File: src/rtl/dmem_arbiter_if.sv
// rtl/dmem_arbiter_if.sv - requester (C, D) and memory-side signals of the data memory arbiter
interface dmem_arbiter_if;
    logic        C_Req;
    logic        C_RW;
    logic [2:0]  C_Size;
    logic [31:0] C_Addr;
    logic [31:0] C_DataW;
    logic        C_Ack;
    logic        C_Done;
    logic        C_Err;
    logic [31:0] C_DataR;

    logic        D_Req;
    logic        D_RW;
    logic [2:0]  D_Size;
    logic [31:0] D_Addr;
    logic [31:0] D_DataW;
    logic        D_Ack;
    logic        D_Done;
    logic        D_Err;
    logic [31:0] D_DataR;

    logic        MemRW;
    logic [2:0]  Size;
    logic [31:0] Addr;
    logic [31:0] DataW;
    logic [31:0] DataR;

    modport slave (
        input  C_Req, C_RW, C_Size, C_Addr, C_DataW,
        output C_Ack, C_Done, C_Err, C_DataR,
        input  D_Req, D_RW, D_Size, D_Addr, D_DataW,
        output D_Ack, D_Done, D_Err, D_DataR,
        output MemRW, Size, Addr, DataW,
        input  DataR
    );

    modport master (
        output C_Req, C_RW, C_Size, C_Addr, C_DataW,
        input  C_Ack, C_Done, C_Err, C_DataR,
        output D_Req, D_RW, D_Size, D_Addr, D_DataW,
        input  D_Ack, D_Done, D_Err, D_DataR,
        input  MemRW, Size, Addr, DataW,
        output DataR
    );
endinterface

File: src/rtl/dmem_arbiter.sv
// rtl/dmem_arbiter.sv - round-robin two-port arbiter and access sequencer for the data memory
module dmem_arbiter #(
    parameter int unsigned MEM_BYTES = 128
) (
    input  logic          clk,
    input  logic          rst_n,
    dmem_arbiter_if.slave bus
);
    typedef enum logic [1:0] {
        IDLE   = 2'd0,
        ACCESS = 2'd1,
        RESP   = 2'd2
    } state_t;

    state_t      state;
    state_t      state_next;
    logic        prio;
    logic        cmd_rw;
    logic [2:0]  cmd_size;
    logic [31:0] cmd_addr;
    logic [31:0] cmd_dataw;
    logic        cmd_owner;
    logic        cmd_err;
    logic [31:0] resp_data;

    logic        grant_c;
    logic        grant_d;
    logic        sel_rw;
    logic [2:0]  sel_size;
    logic [31:0] sel_addr;
    logic [31:0] sel_dataw;
    logic        sel_err;

    // Last byte touched is formed in 33 bits so addresses near 2^32 cannot wrap into range.
    function automatic logic access_err(input logic rw, input logic [2:0] size, input logic [31:0] addr);
        logic [32:0] last;
        logic        err;
        err  = 1'b0;
        last = {1'b0, addr};
        case (size[1:0])
            2'b00: last = {1'b0, addr};
            2'b01: begin
                last = {1'b0, addr} + 33'd1;
                if (addr[0]) err = 1'b1;
            end
            2'b10: begin
                last = {1'b0, addr} + 33'd3;
                if (addr[1:0] != 2'b00) err = 1'b1;
            end
            default: err = 1'b1;
        endcase
        if (rw && size[2]) err = 1'b1;
        if (last >= 33'(MEM_BYTES)) err = 1'b1;
        return err;
    endfunction

    function automatic logic [31:0] extend_load(input logic [31:0] d, input logic [2:0] size);
        logic [31:0] r;
        case (size)
            3'b000:  r = {24'd0, d[7:0]};
            3'b100:  r = {{24{d[7]}}, d[7:0]};
            3'b001:  r = {16'd0, d[15:0]};
            3'b101:  r = {{16{d[15]}}, d[15:0]};
            default: r = d;
        endcase
        return r;
    endfunction

    always_comb begin
        grant_c = 1'b0;
        grant_d = 1'b0;
        if (rst_n && state == IDLE) begin
            grant_c = bus.C_Req && (!bus.D_Req || !prio);
            grant_d = bus.D_Req && (!bus.C_Req || prio);
        end
    end

    always_comb begin
        sel_rw    = grant_d ? bus.D_RW    : bus.C_RW;
        sel_size  = grant_d ? bus.D_Size  : bus.C_Size;
        sel_addr  = grant_d ? bus.D_Addr  : bus.C_Addr;
        sel_dataw = grant_d ? bus.D_DataW : bus.C_DataW;
        sel_err   = access_err(sel_rw, sel_size, sel_addr);
    end

    always_ff @(posedge clk or negedge rst_n) begin
        if (!rst_n) begin
            state <= IDLE;
        end else begin
            state <= state_next;
        end
    end

    // Memory and response outputs depend only on registered state, never on a Req.
    always_comb begin
        state_next  = state;
        bus.C_Ack   = grant_c;
        bus.D_Ack   = grant_d;
        bus.MemRW   = 1'b0;
        bus.Size    = 3'd0;
        bus.Addr    = 32'd0;
        bus.DataW   = 32'd0;
        bus.C_Done  = 1'b0;
        bus.C_Err   = 1'b0;
        bus.C_DataR = 32'd0;
        bus.D_Done  = 1'b0;
        bus.D_Err   = 1'b0;
        bus.D_DataR = 32'd0;
        case (state)
            IDLE: begin
                if (grant_c || grant_d) begin
                    state_next = sel_err ? RESP : ACCESS;
                end
            end
            ACCESS: begin
                state_next = RESP;
                bus.MemRW  = cmd_rw;
                bus.Size   = cmd_size;
                bus.Addr   = cmd_addr;
                bus.DataW  = cmd_dataw;
            end
            RESP: begin
                state_next = IDLE;
                if (cmd_owner) begin
                    bus.D_Done  = 1'b1;
                    bus.D_Err   = cmd_err;
                    bus.D_DataR = resp_data;
                end else begin
                    bus.C_Done  = 1'b1;
                    bus.C_Err   = cmd_err;
                    bus.C_DataR = resp_data;
                end
            end
            default: state_next = IDLE;
        endcase
    end

    always_ff @(posedge clk or negedge rst_n) begin
        if (!rst_n) begin
            prio      <= 1'b0;
            cmd_rw    <= 1'b0;
            cmd_size  <= 3'd0;
            cmd_addr  <= 32'd0;
            cmd_dataw <= 32'd0;
            cmd_owner <= 1'b0;
            cmd_err   <= 1'b0;
            resp_data <= 32'd0;
        end else if (grant_c || grant_d) begin
            prio      <= grant_c;
            cmd_rw    <= sel_rw;
            cmd_size  <= sel_size;
            cmd_addr  <= sel_addr;
            cmd_dataw <= sel_dataw;
            cmd_owner <= grant_d;
            cmd_err   <= sel_err;
            resp_data <= 32'd0;
        end else if (state == ACCESS) begin
            resp_data <= cmd_rw ? 32'd0 : extend_load(bus.DataR, cmd_size);
        end
    end
endmodule
File: src/flat_wrapper.sv
// flat-port wrapper written by rule: the top's interface ports become plain ports
module dmem_arbiter_flat 
#(
    parameter int unsigned MEM_BYTES = 128
)
  (clk, rst_n, bus_C_Req, bus_C_RW, bus_C_Size, bus_C_Addr, bus_C_DataW, bus_C_Ack, bus_C_Done, bus_C_Err, bus_C_DataR, bus_D_Req, bus_D_RW, bus_D_Size, bus_D_Addr, bus_D_DataW, bus_D_Ack, bus_D_Done, bus_D_Err, bus_D_DataR, bus_MemRW, bus_Size, bus_Addr, bus_DataW, bus_DataR);
  dmem_arbiter_if bus_i ();
  input  logic clk;
  input  logic rst_n;
  input wire logic [$bits(bus_i.C_Req)-1:0] bus_C_Req;
  input wire logic [$bits(bus_i.C_RW)-1:0] bus_C_RW;
  input wire logic [$bits(bus_i.C_Size)-1:0] bus_C_Size;
  input wire logic [$bits(bus_i.C_Addr)-1:0] bus_C_Addr;
  input wire logic [$bits(bus_i.C_DataW)-1:0] bus_C_DataW;
  output wire logic [$bits(bus_i.C_Ack)-1:0] bus_C_Ack;
  output wire logic [$bits(bus_i.C_Done)-1:0] bus_C_Done;
  output wire logic [$bits(bus_i.C_Err)-1:0] bus_C_Err;
  output wire logic [$bits(bus_i.C_DataR)-1:0] bus_C_DataR;
  input wire logic [$bits(bus_i.D_Req)-1:0] bus_D_Req;
  input wire logic [$bits(bus_i.D_RW)-1:0] bus_D_RW;
  input wire logic [$bits(bus_i.D_Size)-1:0] bus_D_Size;
  input wire logic [$bits(bus_i.D_Addr)-1:0] bus_D_Addr;
  input wire logic [$bits(bus_i.D_DataW)-1:0] bus_D_DataW;
  output wire logic [$bits(bus_i.D_Ack)-1:0] bus_D_Ack;
  output wire logic [$bits(bus_i.D_Done)-1:0] bus_D_Done;
  output wire logic [$bits(bus_i.D_Err)-1:0] bus_D_Err;
  output wire logic [$bits(bus_i.D_DataR)-1:0] bus_D_DataR;
  output wire logic [$bits(bus_i.MemRW)-1:0] bus_MemRW;
  output wire logic [$bits(bus_i.Size)-1:0] bus_Size;
  output wire logic [$bits(bus_i.Addr)-1:0] bus_Addr;
  output wire logic [$bits(bus_i.DataW)-1:0] bus_DataW;
  input wire logic [$bits(bus_i.DataR)-1:0] bus_DataR;
  assign bus_i.C_Req = bus_C_Req;
  assign bus_i.C_RW = bus_C_RW;
  assign bus_i.C_Size = bus_C_Size;
  assign bus_i.C_Addr = bus_C_Addr;
  assign bus_i.C_DataW = bus_C_DataW;
  assign bus_C_Ack = bus_i.C_Ack;
  assign bus_C_Done = bus_i.C_Done;
  assign bus_C_Err = bus_i.C_Err;
  assign bus_C_DataR = bus_i.C_DataR;
  assign bus_i.D_Req = bus_D_Req;
  assign bus_i.D_RW = bus_D_RW;
  assign bus_i.D_Size = bus_D_Size;
  assign bus_i.D_Addr = bus_D_Addr;
  assign bus_i.D_DataW = bus_D_DataW;
  assign bus_D_Ack = bus_i.D_Ack;
  assign bus_D_Done = bus_i.D_Done;
  assign bus_D_Err = bus_i.D_Err;
  assign bus_D_DataR = bus_i.D_DataR;
  assign bus_MemRW = bus_i.MemRW;
  assign bus_Size = bus_i.Size;
  assign bus_Addr = bus_i.Addr;
  assign bus_DataW = bus_i.DataW;
  assign bus_i.DataR = bus_DataR;
  dmem_arbiter #(.MEM_BYTES(MEM_BYTES)) u_core (.clk(clk), .rst_n(rst_n), .bus(bus_i));
endmodule
File: config.mk
export PLATFORM = asap7
export DESIGN_NAME = dmem_arbiter_flat
export DESIGN_NICKNAME = d
export VERILOG_FILES = /design/src/rtl/dmem_arbiter_if.sv /design/src/rtl/dmem_arbiter.sv /design/src/flat_wrapper.sv
export SDC_FILE = /design/constraint.sdc
export NUM_CORES = 1
export LEC_CHECK = 0
export BUFFER_PORTS_ARGS = -buffer_cell BUFx2_ASAP7_75t_R
export CAP_MARGIN = 20
export CORE_UTILIZATION = 53
export CORNER = BC
export CTS_CLUSTER_DIAMETER = 30
export CTS_CLUSTER_SIZE = 14
export DETAILED_ROUTE_END_ITERATION = 12
export GPL_ROUTABILITY_DRIVEN = 1
export MAX_ROUTING_LAYER = M5
export PLACE_DENSITY = 0.94
export SLEW_MARGIN = 0
export SYNTH_ARGS = -nofsm -noshare
export SYNTH_HDL_FRONTEND = slang
export SYNTH_SLANG_ARGS = --single-unit
File: constraint.sdc
# times in ps, capacitances in fF
create_clock -name clk -period 385 [get_ports clk]
set_input_delay 77 -clock clk [delete_from_list [all_inputs] [get_ports clk]]
set_output_delay 77 -clock clk [all_outputs]
set_load 5 [all_outputs]
Word-level counts from Yosys, hierarchy flattened --
Index checks and enable logic that the tools add are counted.
Storage, ports and cells: bits in registers 105, input bits 172, output and inout bits 138, word-level logic and storage cells 70
Operators by class: add/sub/neg operators 2, magnitude comparators 1, equality and inequality tests 8, mux-type cells 35, reduce and logical (&&, ||, !) cells 15
Operators with widths (number):
- $mux W32 | 11
- $pmux W32 S4 | 1
- $pmux W33 S2 | 1
- $add A32 B1 Y33 const B | 1
- $add A32 B2 Y33 const B | 1
- $ge A33 B8 Y1 const B | 1
- $mux W1 | 16
- $eq A3 B3 Y1 const B | 2
- $mux W3 | 2
- $eq A2 B1 Y1 const B | 2
- $eq A2 B2 Y1 const B | 2
- $logic_and A1 B1 Y1 | 4
- $logic_not A2 Y1 | 2
- $mux W2 | 2
- $pmux W2 S2 | 1
- $reduce_bool A2 Y1 | 2
- $eq A3 B1 Y1 const B | 1
- $logic_not A1 Y1 | 3
- $logic_not A3 Y1 | 1
- $logic_or A1 B1 Y1 | 3
- $pmux W1 S3 | 1
- $ne A2 B2 Y1 const B | 1

Longest topological paths before layout --
Gate-level depths: netlist of run 1.
depth after elaboration 13, depth in mapped cells 13, mapped depth without buffers 10

Worst setup path after synthesis of run 1 --
No wires, ideal clock.
path type input -> register, start point input bus_D_Req, end point register u_core.state[0], setup time 14.9 ps, arrival time 327.2 ps, slack 42.9 ps, stages on the path 10, path buffers 0, path through INVx1 -> OR3x1 -> INVx1 -> OR3x1 -> AND5x1 -> AND5x1 -> XOR2x2 -> OR5x1 -> OR4x1 -> NOR2x1
On the way: word-level cells in the longest chain between the ends 11
RTL lines:
- start, declared | line flat_wrapper.sv:19 | input wire logic [$bits(bus_i.D_Req)-1:0] bus_D_Req;
- parallel branches: the longest is 11 deep, another holds $add A32 B2 Y33
- end signal, assigned | line dmem_arbiter.sv:90 | state <= state_next;
- end, declared | line dmem_arbiter.sv:15 | state_t state;
Parallel ways; which one is timed is not known. The select of a mux whose other input is x is not followed. A chain may end at the register's enable or synchronous reset.

Worst setup path after layout of run 1 --
start point register u_core.state[1], end point register u_core.state[0]
On the way: word-level cells in the longest chain between the ends 12
RTL lines:
- parallel branches: the longest is 12 deep, another holds $add A32 B2 Y33
Parallel ways; which one is timed is not known. The select of a mux whose other input is x is not followed.

==> out/qor.csv, run 1 <==
stage,metric,value,unit
status,outcome,finished clean,
pwr,"Power, Total",1.48,mW
route,DRT Wirelength,3200,µm
synth,Post-Syn Area,116,µm²
synth,Syn Inst Count,920,
sta,RSZ-0062 raised after global routing,false,
critical_path,critical path's top delay family,simple AND/OR/NAND/NOR gates,
synth,most common cell in the netlist,NOR2x1,
route,number of remaining DRC errors,0,
synth,Ys Warns,1,
placed_design,gpl congestion,0.747,
cts,post-CTS setup buffer count,0,
synth,Syn Area/Cell,0.126,µm²
cts,CTS tree,built,
grt,pin count of the biggest net entering global routing,106,
critical_path,Bufs and invs on worst path,1,
synth,"Seq/Total Area, Yosys",34.3,%
pwr,pwr/cell area,10100,nW/µm²
floorplan,Die Wd,16.8,µm
grt,first-pass GRT wire length,4850,µm
cts,Worst-Skew Late Latency,52,ps
critical_path,largest stage delay on the critical path,59,ps
hold_path,hold depth,2,
sta,Slew HR,49.6,%
cts,clock-pin transition on the worst setup and hold timing paths,26,ps
route,Iteration-0 DRC Markers,392,
cts,PostCTS Resize Cnt,0,
cts,Sink Count,105,
critical_path,CP max-delay cell,DFFASRHQNx1,
sta,Slew @ Worst Pin,161,ps
grt,vias in the first global route,9597,
critical_path,stages on the worst setup path,10,
synth,Synth area leaders,"DFFASRHQNx1 (34%), NOR2x1 (10%), OA21x2 (6.6%)",
cts,Hold Buf Count CTS,0,
final_layout,diode count,0,
flow_run,max cap viols,0,
final_layout,P&R area growth vs syn,26.6,%
sta,Clock Skew,5.15,ps
synth,Synth Register Bits,105,
cts,# H-tree levels,3,
route,Final ANT Viol Nets,0,
route,Avg WL per Cell,2.26,µm
floorplan,Die Y,16.8,µm
synth,leading area contributor after synthesis,DFFASRHQNx1,
placed_design,Post-DP HPWL,2530,µm
hold_path,HP Class,in -> reg,
cts,clk buf depth,2,
sta,min cycle time layout,351,ps
route,Via density,7.46,
critical_path,startpoint types,flip-flop,
floorplan,io pins,310,
pwr,worst ir drop on vdd,3850,µV
sta,max frequency,2.85,GHz
critical_path,"Cell Chain, Critical Path","AND3x1, BUFx6f, AND5x1, AOI21x1, OR3x1, OR5x1, XNOR2x1, OR5x1, OR4x1, NOR2x1",
sta,setup TNS,0,ps
critical_path,required time of the critical path,423,ps
critical_path,CP Class,reg -> reg,
route,DR vias,10600,
final_layout,# nets final,1475,
synth,synth cell count leaders,"NOR2x1 (136), DFFASRHQNx1 (105), NAND2x1 (86), INVx1 (79), OA21x2 (75)",
floorplan,Std-Cell Rows,54,
synth,Yosys top cell area share,34.3,%
sta,final hold vios,0,
grt,grt total ovfl,0,
grt,gr usage total,17.3,%
cts,CTS buffer count,9,
sta,Tcrit/Tclk final,91.3,%
placed_design,number of port buffers,309,
synth,Yosys cell types,39,
cts,clk root buf,BUFx4,
floorplan,Die Area,282,µm²
floorplan,Initial Util,54.0,%
critical_path,crit end category,flip-flop,
critical_path,CP arrival,389,ps
pwr,LEAKAGE,76.8,nW
final_layout,share of cells above drive strength 1,41.7,%
critical_path,Critical Path Fanout Max,17,
critical_path,CP dominant cell by count,OR5x1,
route,drt first pass iters,6,
sta,Setup Viol. Count Final,0,
sta,fin. max-slew vios,0,
synth,ys flop type,DFFASRHQNx1,
synth,fraction of registers with async set/reset,100,%
critical_path,R2R cell count,10,
floorplan,CORE AREA,215,µm²
==> worst paths after layout <==
path | from | endpoint | slack, ps
min in group asynchronous | rst_n | u_core.resp_data[8] | 57
hold reg to reg | u_core.cmd_addr[14] | u_core.cmd_addr[14] | 41
setup reg to reg | u_core.state[1] | u_core.state[0] | 34
max in group asynchronous | rst_n | u_core.cmd_dataw[5] | 279
setup / recovery | u_core.state[1] | u_core.state[0] | 34
hold / removal | bus_D_DataW[17] | u_core.cmd_dataw[17] | 36
==> power by group <==
group	total (mW)	switching, mW	internal (mW)
clock network	0.263	0.157	0.105
registers	0.593	0.0993	0.494
logic	0.621	0.304	0.317
total	1.48	0.560	0.916
==> state kept, by name, summed over array words and instances, names as in the netlist <==
| signal | flops |
|---|---|
| u_core.cmd_owner | 1 |
| u_core.cmd_err | 1 |
| u_core.resp_data | 32 |
| u_core.cmd_rw | 1 |
| u_core.state | 2 |
| u_core.cmd_size | 3 |
| u_core.cmd_dataw | 32 |
| u_core.prio | 1 |
| u_core.cmd_addr | 32 |
==> through the flow <==
step / std cells / hold WS [ps] / area, µm² / utilization, % / setup slack [ps]
2_1_floorplan: 1024 / 39.3 / 121 / - / 42.9
3_3_place_gp: 1400 / 41.0 / 144 / 67.1 / 9.89
3_5_place_dp: 1400 / 41.3 / 144 / 67.1 / 6.02
4_1_cts: 1416 / 34.5 / 147 / 68.3 / 34.1
5_1_grt: 1416 / 31.6 / 147 / 68.3 / 24.8
6_report: 1416 / 35.5 / 147 / 68.3 / 33.7
==> cells in the final DEF (no fill, tap or decap), types with 2 or more instances in the layout <==
cell type / instances
XNOR2x2: 7
INVx5: 2
AOI211x1: 3
OA211x2: 46
BUFx6f: 10
DFFASRHQNx1: 105
XOR2x2: 4
OA22x2: 2
BUFx2: 309
BUFx3: 21
NAND2x1: 85
NOR2x1: 135
AO31x2: 3
OAI21x1: 19
INVx1: 79
NAND3x1: 4
TIEHIx1: 105
OR5x1: 6
BUFx12: 2
OA31x2: 6
BUFx4: 9
AND2x2: 38
AO21x1: 72
OAI22x1: 2
NOR3x1: 2
OR3x1: 13
AOI21x1: 15
AO32x1: 23
AO221x1: 2
AND3x1: 32
AND4x1: 38
OR4x1: 8
OA21x2: 75
AND5x1: 12
==> worst register-to-register path, stage by stage, from the launching register on <==
cell         delay [ps]
DFFASRHQNx1          59
AND3x1               50
BUFx6f               28
AND5x1               38
AOI21x1              11
OR3x1                22
OR5x1                37
XNOR2x1              17
OR5x1                32
OR4x1                33
NOR2x1               10
==> layout make-up <==
class	count	area, µm²
fill	1086	68.2
inverter	79	3.46
clock inverter	5	1.20
sequential	105	39.8
clock buffer	11	1.39
tie	105	4.59
tap	108	3.15
timing repair buffer	340	25.8
multi-input combinational	663	67.4
==> cell families (layout without fill, tap and decap cells) <==
family	after synthesis	after routing	share of synthesized area (%)
AOI/OAI and AO/OA	272	272	25.9
xor gates and xnor gates	12	12	1.67
buffers and inverters	151	435	7.67
DFF	105	105	34.3
other	1	105	0.0377
and+or+nand+nor	379	379	30.3
==> metal layers <==
| metal | vias up | wire length [µm] | global-route usage (%) |
|---|---|---|---|
| M1 | 3863 | - | - |
| M2 | 5432 | 1030 | 30.5 |
| M3 | 1060 | 1440 | 24.5 |
| M4 | 207 | 483 | 4.51 |
| M5 | 0 | 246 | 6.22 |
| M6 | 0 | 0 | - |
| M7 | - | 0 | - |
Power figures use the tool's default switching activity.
==> run 2: changes to the inputs <==
- CORE_MARGIN: default -> 1.5
- CORE_UTILIZATION: 53 -> 55
- PLACE_DENSITY: 0.94 -> 0.95
- clock period: 385 -> 450 ps (I/O delays scaled with it)
==> run 2 against run 1 <==
First-iteration DRC count fell by 11%. Cell count decreased by 1.3%. Global-route usage is 1.2 points lower. Critical endpoint is now u_core.cmd_err.
==> out/qor.csv, run 2 (synthesized netlist as in run 1, its figures left out) <==
stage,metric,value,unit,change
status,outcome,finished clean,,
floorplan,Die Wd,17.5,µm,+4.3%
floorplan,Die Y,17.5,µm,+4.3%
floorplan,CORE AREA,207,µm²,-3.6%
final_layout,most frequent cells in the layout,"BUFx2 (309), NOR2x1 (135), DFFASRHQNx1 (105), TIEHIx1 (105), NAND2x1 (85)",,
route,Iteration-0 DRC Markers,349,,-11%
placed_design,Post-DP HPWL,2610,µm,+3.2%
sta,Tcrit/Tclk final,87.7,%,-3.6 points
route,DRT Wirelength,3280,µm,+2.5%
pwr,Clock Power Share,17.1,%,-0.7 points
critical_path,required time of the critical path,497,ps,+74 ps
critical_path,crit end category,flip-flop,,
route,Avg WL per Cell,2.35,µm,+3.9%
cts,CTS buffer count,9,,unchanged
critical_path,CP arrival,441,ps,+52 ps
final_layout,# nets final,1458,,-1.2%
critical_path,CP dominant cell by count,AND5x1,,
route,number of remaining DRC errors,0,,unchanged
grt,grt total ovfl,0,,unchanged
sta,Slew @ Worst Pin,281,ps,+120 ps
cts,post-CTS setup buffer count,0,,unchanged
critical_path,CP Class,reg -> reg,,
critical_path,startpoint types,flip-flop,,
sta,min cycle time layout,395,ps,+43.2 ps
final_layout,Fill cells,1054,,-2.9%
final_layout,FF/Latch Area,39.8,µm²,unchanged
critical_path,CP max-delay cell,DFFASRHQNx1,,
placed_design,Place WS,35.3,ps,+29.3 ps
cts,clk root buf,BUFx4,,
pwr,combinational share of power,42.0,%,about the same
cts,Sink Count,105,,unchanged
critical_path,Critical Path Fanout Max,17,,unchanged
pwr,Net Sw Power,0.471,mW,-16%
pwr,internal power,0.770,mW,-16%
flow_run,max cap viols,0,,unchanged
route,Final ANT Viol Nets,0,,unchanged
cts,clock-pin transition on the worst setup and hold timing paths,24,ps,-3 ps
route,DR vias,10400,,-1.6%
sta,final hold slack,42.1,ps,+6.60 ps
route,drt first pass iters,4,,-2
final_layout,share of cells above drive strength 1,40.9,%,-0.77 points
floorplan,io pins,310,,unchanged
sta,setup TNS,0,ps,unchanged
placed_design,number of port buffers,309,,unchanged
hold_path,HP Class,reg -> reg,,
placed_design,gpl congestion,0.696,,-6.8%
grt,first-pass GRT wire length,4850,µm,about the same
final_layout,diode count,0,,unchanged
placed_design,placed inst area,142,µm²,-1.2%
grt,gr usage total,16.1,%,-1.2 points
cts,Hold Buf Count CTS,0,,unchanged
sta,final hold vios,0,,unchanged
pwr,pwr/cell area,8580,nW/µm²,-15%
floorplan,Initial Util,56.0,%,+2.0 points
pwr,Seq pwr share,41.0,%,+0.8 points
pwr,LEAKAGE,74.6,nW,-2.9%
grt,pin count of the biggest net entering global routing,106,,unchanged
sta,fin. max-slew vios,0,,unchanged
critical_path,largest stage delay on the critical path,77,ps,+18 ps
final_layout,footprint of the multi-input gates,67.4,µm²,unchanged
critical_path,"setup slack, reg-to-reg",55,ps,+22 ps
final_layout,Finished Cell Area,145,µm²,-1.4%
route,Via density,7.44,,-0.30%
sta,Slew HR,12.1,%,-38 points
sta,max frequency,2.53,GHz,-11%
sta,Setup Viol. Count Final,0,,unchanged
sta,Final WS setup,55.5,ps,+21.8 ps
cts,PostCTS Resize Cnt,0,,unchanged
grt,vias in the first global route,9263,,-3.5%
sta,RSZ-0062 raised after global routing,false,,
cts,clk buf depth,2,,unchanged
cts,Worst-Skew Late Latency,50,ps,-2 ps
final_layout,largest registers,"u_core.cmd_addr: 32 flops, u_core.cmd_dataw: 32 flops, u_core.resp_data: 32 flops",,
sta,Clock Skew,3.80,ps,-1.35 ps
final_layout,"commonest non-fill, non-tap cell in the layout",BUFx2,,
cts,CTS tree,built,,
floorplan,Die Area,307,µm²,+8.9%
floorplan,Std-Cell Rows,53,,-1.9%
critical_path,"Cell Chain, Critical Path","AND3x1, BUFx3, AND5x1, AO21x1, AND4x1, AND5x1, XOR2x2, OR5x1, OR4x1, OA21x2",,
final_layout,P&R area growth vs syn,24.7,%,
pwr,Sw Ratio,37.9,%,about the same
cts,# H-tree levels,3,,unchanged
pwr,worst ir drop on vdd,2850,µV,-26%
-- run 2: cell count changes in the layout (fill, tap and decap cells not counted) --
cell       before  now
INVx3           0    1
CKINVDCx8       1    0
BUFx8           0    1
BUFx12          2    1
INVx5           2    1
BUFx3          21    8
BUFx6f         10    6
INVx4           0    1
-- run 2: stage by stage --
step	util [%]	power [mW]	std cells
6_report	69.9	1.24	1397
3_3_place_gp	68.8	1.02	1381
3_5_place_dp	68.8	1.03	1381
5_1_grt	69.9	1.28	1397
4_1_cts	69.9	1.23	1397
2_1_floorplan	-	0.948	1024
-- run 2: layout make-up --
cell class | count | share of cell area [%]
clock buffer | 11 | 0.917
inverter | 79 | 2.39
multi-input combinational | 663 | 46.6
tap | 106 | 2.14
clock inverter | 5 | 0.645
timing repair buffer | 323 | 16.7
tie | 105 | 3.17
sequential | 105 | 27.5
-- run 2: final timing paths --
| check | start | end | depth (start not counted) |
|---|---|---|---|
| worst max register to register | u_core.state[1] | u_core.cmd_err | 10 |
| min in group asynchronous | rst_n | u_core.cmd_addr[26] | 2 |
| max in group asynchronous | rst_n | u_core.prio | 2 |
| worst min-delay path | u_core.cmd_owner | u_core.cmd_owner | 1 |
| worst min register to register | u_core.cmd_owner | u_core.cmd_owner | 1 |
| worst max-delay path | u_core.state[1] | u_core.cmd_err | 10 |
-- run 2: worst max-delay path: cells and delay by family (launching register included) --
family          cells  cell delay (ps)
buf+inv             1               33
simple gates        6              213
xor+xnor            1               21
flops               1               77
compound gates      2               42
-- run 2: metal layers --
metal,GRT usage [%],routed length (µm)
M7,-,0
M6,-,0
M5,5.59,250
M4,5.08,509
M3,22.8,1450
M2,27.9,1070
-- run 2: power by group through the flow --
| stage | Clock, mW | Sequential, mW | Combinational (mW) |
|---|---|---|---|
| after floorplan | 0 | 0.494 | 0.454 |
| after global placement | 0 | 0.514 | 0.507 |
| after detailed placement | 0 | 0.515 | 0.515 |
| after CTS | 0.212 | 0.507 | 0.515 |
| after global routing | 0.222 | 0.514 | 0.540 |
| final | 0.212 | 0.508 | 0.521 |
==> run 3: changes to the inputs <==
- CTS_BUF_LIST: default -> BUFx16f_ASAP7_75t_R
==> run 3 against run 2 <==
Combinational power hardly changed. Critical path depth stayed put. Worst hold slack better by 0.16 ps. Critical path type unchanged. Worst setup slack worse by 0.71 ps. Design area is 1.2% higher. Critical endpoint is now u_core.state[0]. Clock power is 62% higher. Die area stayed put. Sequential power is 0.8% higher.
==> out/qor.csv, run 3 (synthesized netlist as in run 1, its figures left out) <==
stage,metric,value,unit,change
status,outcome,finished clean,,
critical_path,CP arrival,418,ps,-23 ps
route,Iteration-0 DRC Markers,324,,-7.2%
sta,Setup Viol. Count Final,0,,unchanged
cts,clk root buf,BUFx16f,,
sta,Clock Skew,3.93,ps,+0.130 ps
critical_path,Critical Path Fanout Max,17,,unchanged
placed_design,Place WS,35.3,ps,unchanged
sta,Slew HR,8.39,%,-3.7 points
cts,Hold Buf Count CTS,0,,unchanged
critical_path,CP Class,reg -> reg,,
sta,max frequency,2.53,GHz,-0.18%
final_layout,footprint of the multi-input gates,67.4,µm²,unchanged
placed_design,gpl congestion,0.696,,unchanged
sta,Slew @ Worst Pin,293,ps,+11.8 ps
cts,Sink Count,105,,unchanged
cts,clock-pin transition on the worst setup and hold timing paths,11,ps,-12 ps
flow_run,max cap viols,0,,unchanged
final_layout,most frequent cells in the layout,"BUFx2 (309), NOR2x1 (135), DFFASRHQNx1 (105), TIEHIx1 (105), NAND2x1 (85)",,
pwr,LEAKAGE,76.5,nW,+2.6%
final_layout,"commonest non-fill, non-tap cell in the layout",BUFx2,,
final_layout,diode count,0,,unchanged
floorplan,Die Wd,17.5,µm,unchanged
route,DR vias,10500,,+0.59%
cts,CTS tree,built,,
floorplan,Die Area,307,µm²,unchanged
critical_path,startpoint types,flip-flop,,
pwr,pwr/cell area,9410,nW/µm²,+9.7%
cts,CTS buffer count,9,,unchanged
sta,Tcrit/Tclk final,87.8,%,+0.16 points
grt,vias in the first global route,9262,,-0.011%
hold_path,HP Class,reg -> reg,,
final_layout,share of cells above drive strength 1,40.9,%,unchanged
cts,post-CTS setup buffer count,0,,unchanged
sta,Final WS setup,54.8,ps,-0.707 ps
route,Via density,7.48,,+0.59%
floorplan,Initial Util,56.0,%,unchanged
cts,clk buf depth,2,,unchanged
sta,RSZ-0062 raised after global routing,false,,
sta,min cycle time layout,395,ps,+0.707 ps
final_layout,largest registers,"u_core.cmd_addr: 32 flops, u_core.cmd_dataw: 32 flops, u_core.resp_data: 32 flops",,
grt,gr usage total,16.2,%,+0.11 points
grt,first-pass GRT wire length,4880,µm,+0.62%
route,drt first pass iters,4,,unchanged
floorplan,Die Y,17.5,µm,unchanged
critical_path,required time of the critical path,473,ps,-24 ps
critical_path,crit end category,flip-flop,,
floorplan,Std-Cell Rows,53,,unchanged
final_layout,FF/Latch Area,39.8,µm²,unchanged
sta,final hold vios,0,,unchanged
cts,# H-tree levels,3,,unchanged
final_layout,Fill cells,1043,,-1.0%
floorplan,io pins,310,,unchanged
route,Final ANT Viol Nets,0,,unchanged
grt,pin count of the biggest net entering global routing,106,,unchanged
cts,PostCTS Resize Cnt,0,,unchanged
final_layout,P&R area growth vs syn,26.2,%,
route,Avg WL per Cell,2.37,µm,+0.79%
sta,fin. max-slew vios,0,,unchanged
placed_design,number of port buffers,309,,unchanged
floorplan,CORE AREA,207,µm²,unchanged
route,number of remaining DRC errors,0,,unchanged
final_layout,# nets final,1458,,unchanged
cts,Worst-Skew Late Latency,39,ps,-11 ps
grt,grt total ovfl,0,,unchanged
route,DRT Wirelength,3310,µm,+0.79%
placed_design,Post-DP HPWL,2610,µm,unchanged
pwr,worst ir drop on vdd,4000,µV,+40%
sta,setup TNS,0,ps,unchanged
-- run 3: routing by layer --
| layer | vias to the layer above | track usage, % | wire length [µm] |
|---|---|---|---|
| M1 | 3829 | - | - |
| M2 | 5466 | 28.0 | 1080 |
| M3 | 960 | 23.0 | 1470 |
| M4 | 195 | 5.13 | 506 |
| M5 | 0 | 5.43 | 251 |
| M6 | 0 | - | 0 |
| M7 | - | - | 0 |
-- run 3: path summary, 6_finish.rpt --
check                                    start                  end  slack (ps)  depth (start not counted)
max                            u_core.state[1]      u_core.state[0]          55                         10
min                        u_core.cmd_addr[14]  u_core.cmd_addr[14]          42                          1
max reg2reg                    u_core.state[1]      u_core.state[0]          55                         10
min reg2reg                u_core.cmd_addr[14]  u_core.cmd_addr[14]          42                          1
max in group asynchronous                rst_n   u_core.cmd_addr[4]         282                          2
min in group asynchronous                rst_n  u_core.cmd_addr[26]          72                          2
-- run 3: worst max-delay path, cell delays in order (launching register included) --
cell and delay, ps:
DFFASRHQNx1 75, AND3x1 60, BUFx3 33, AND5x1 35, AO21x1 22, AND4x1 26, AND5x1 31, XOR2x2 21
OR5x1 29, OR4x1 31, NOR2x1 11
-- run 3: where the power goes --
| part | internal, mW | switching, mW | total (mW) |
|---|---|---|---|
| Clock | 0.192 | 0.151 | 0.343 |
| Combinational | 0.265 | 0.256 | 0.522 |
| Sequential | 0.426 | 0.0862 | 0.512 |
-- run 3: metrics by stage --
| stage | utilization, % | hold WS (ps) | cells | instance area [µm²] | total power [mW] |
|---|---|---|---|---|---|
| finish | 70.7 | 42.3 | 1397 | 146 | 1.38 |
| global route | 70.7 | 43.6 | 1397 | 146 | 1.41 |
| CTS | 70.7 | 41.9 | 1397 | 146 | 1.37 |
| detailed placement | 68.8 | 41.8 | 1381 | 142 | 1.03 |
| global placement | 68.8 | 41.4 | 1381 | 142 | 1.02 |
| floorplan | - | 39.3 | 1024 | 121 | 0.948 |
-- run 3: cell type report --
type | count | area share [%]
multi-input combinational | 663 | 46.0
sequential | 105 | 27.2
timing repair buffer | 323 | 16.5
tie | 105 | 3.14
inverter | 79 | 2.36
tap | 106 | 2.11
clock buffer | 9 | 1.97
clock inverter | 7 | 0.717
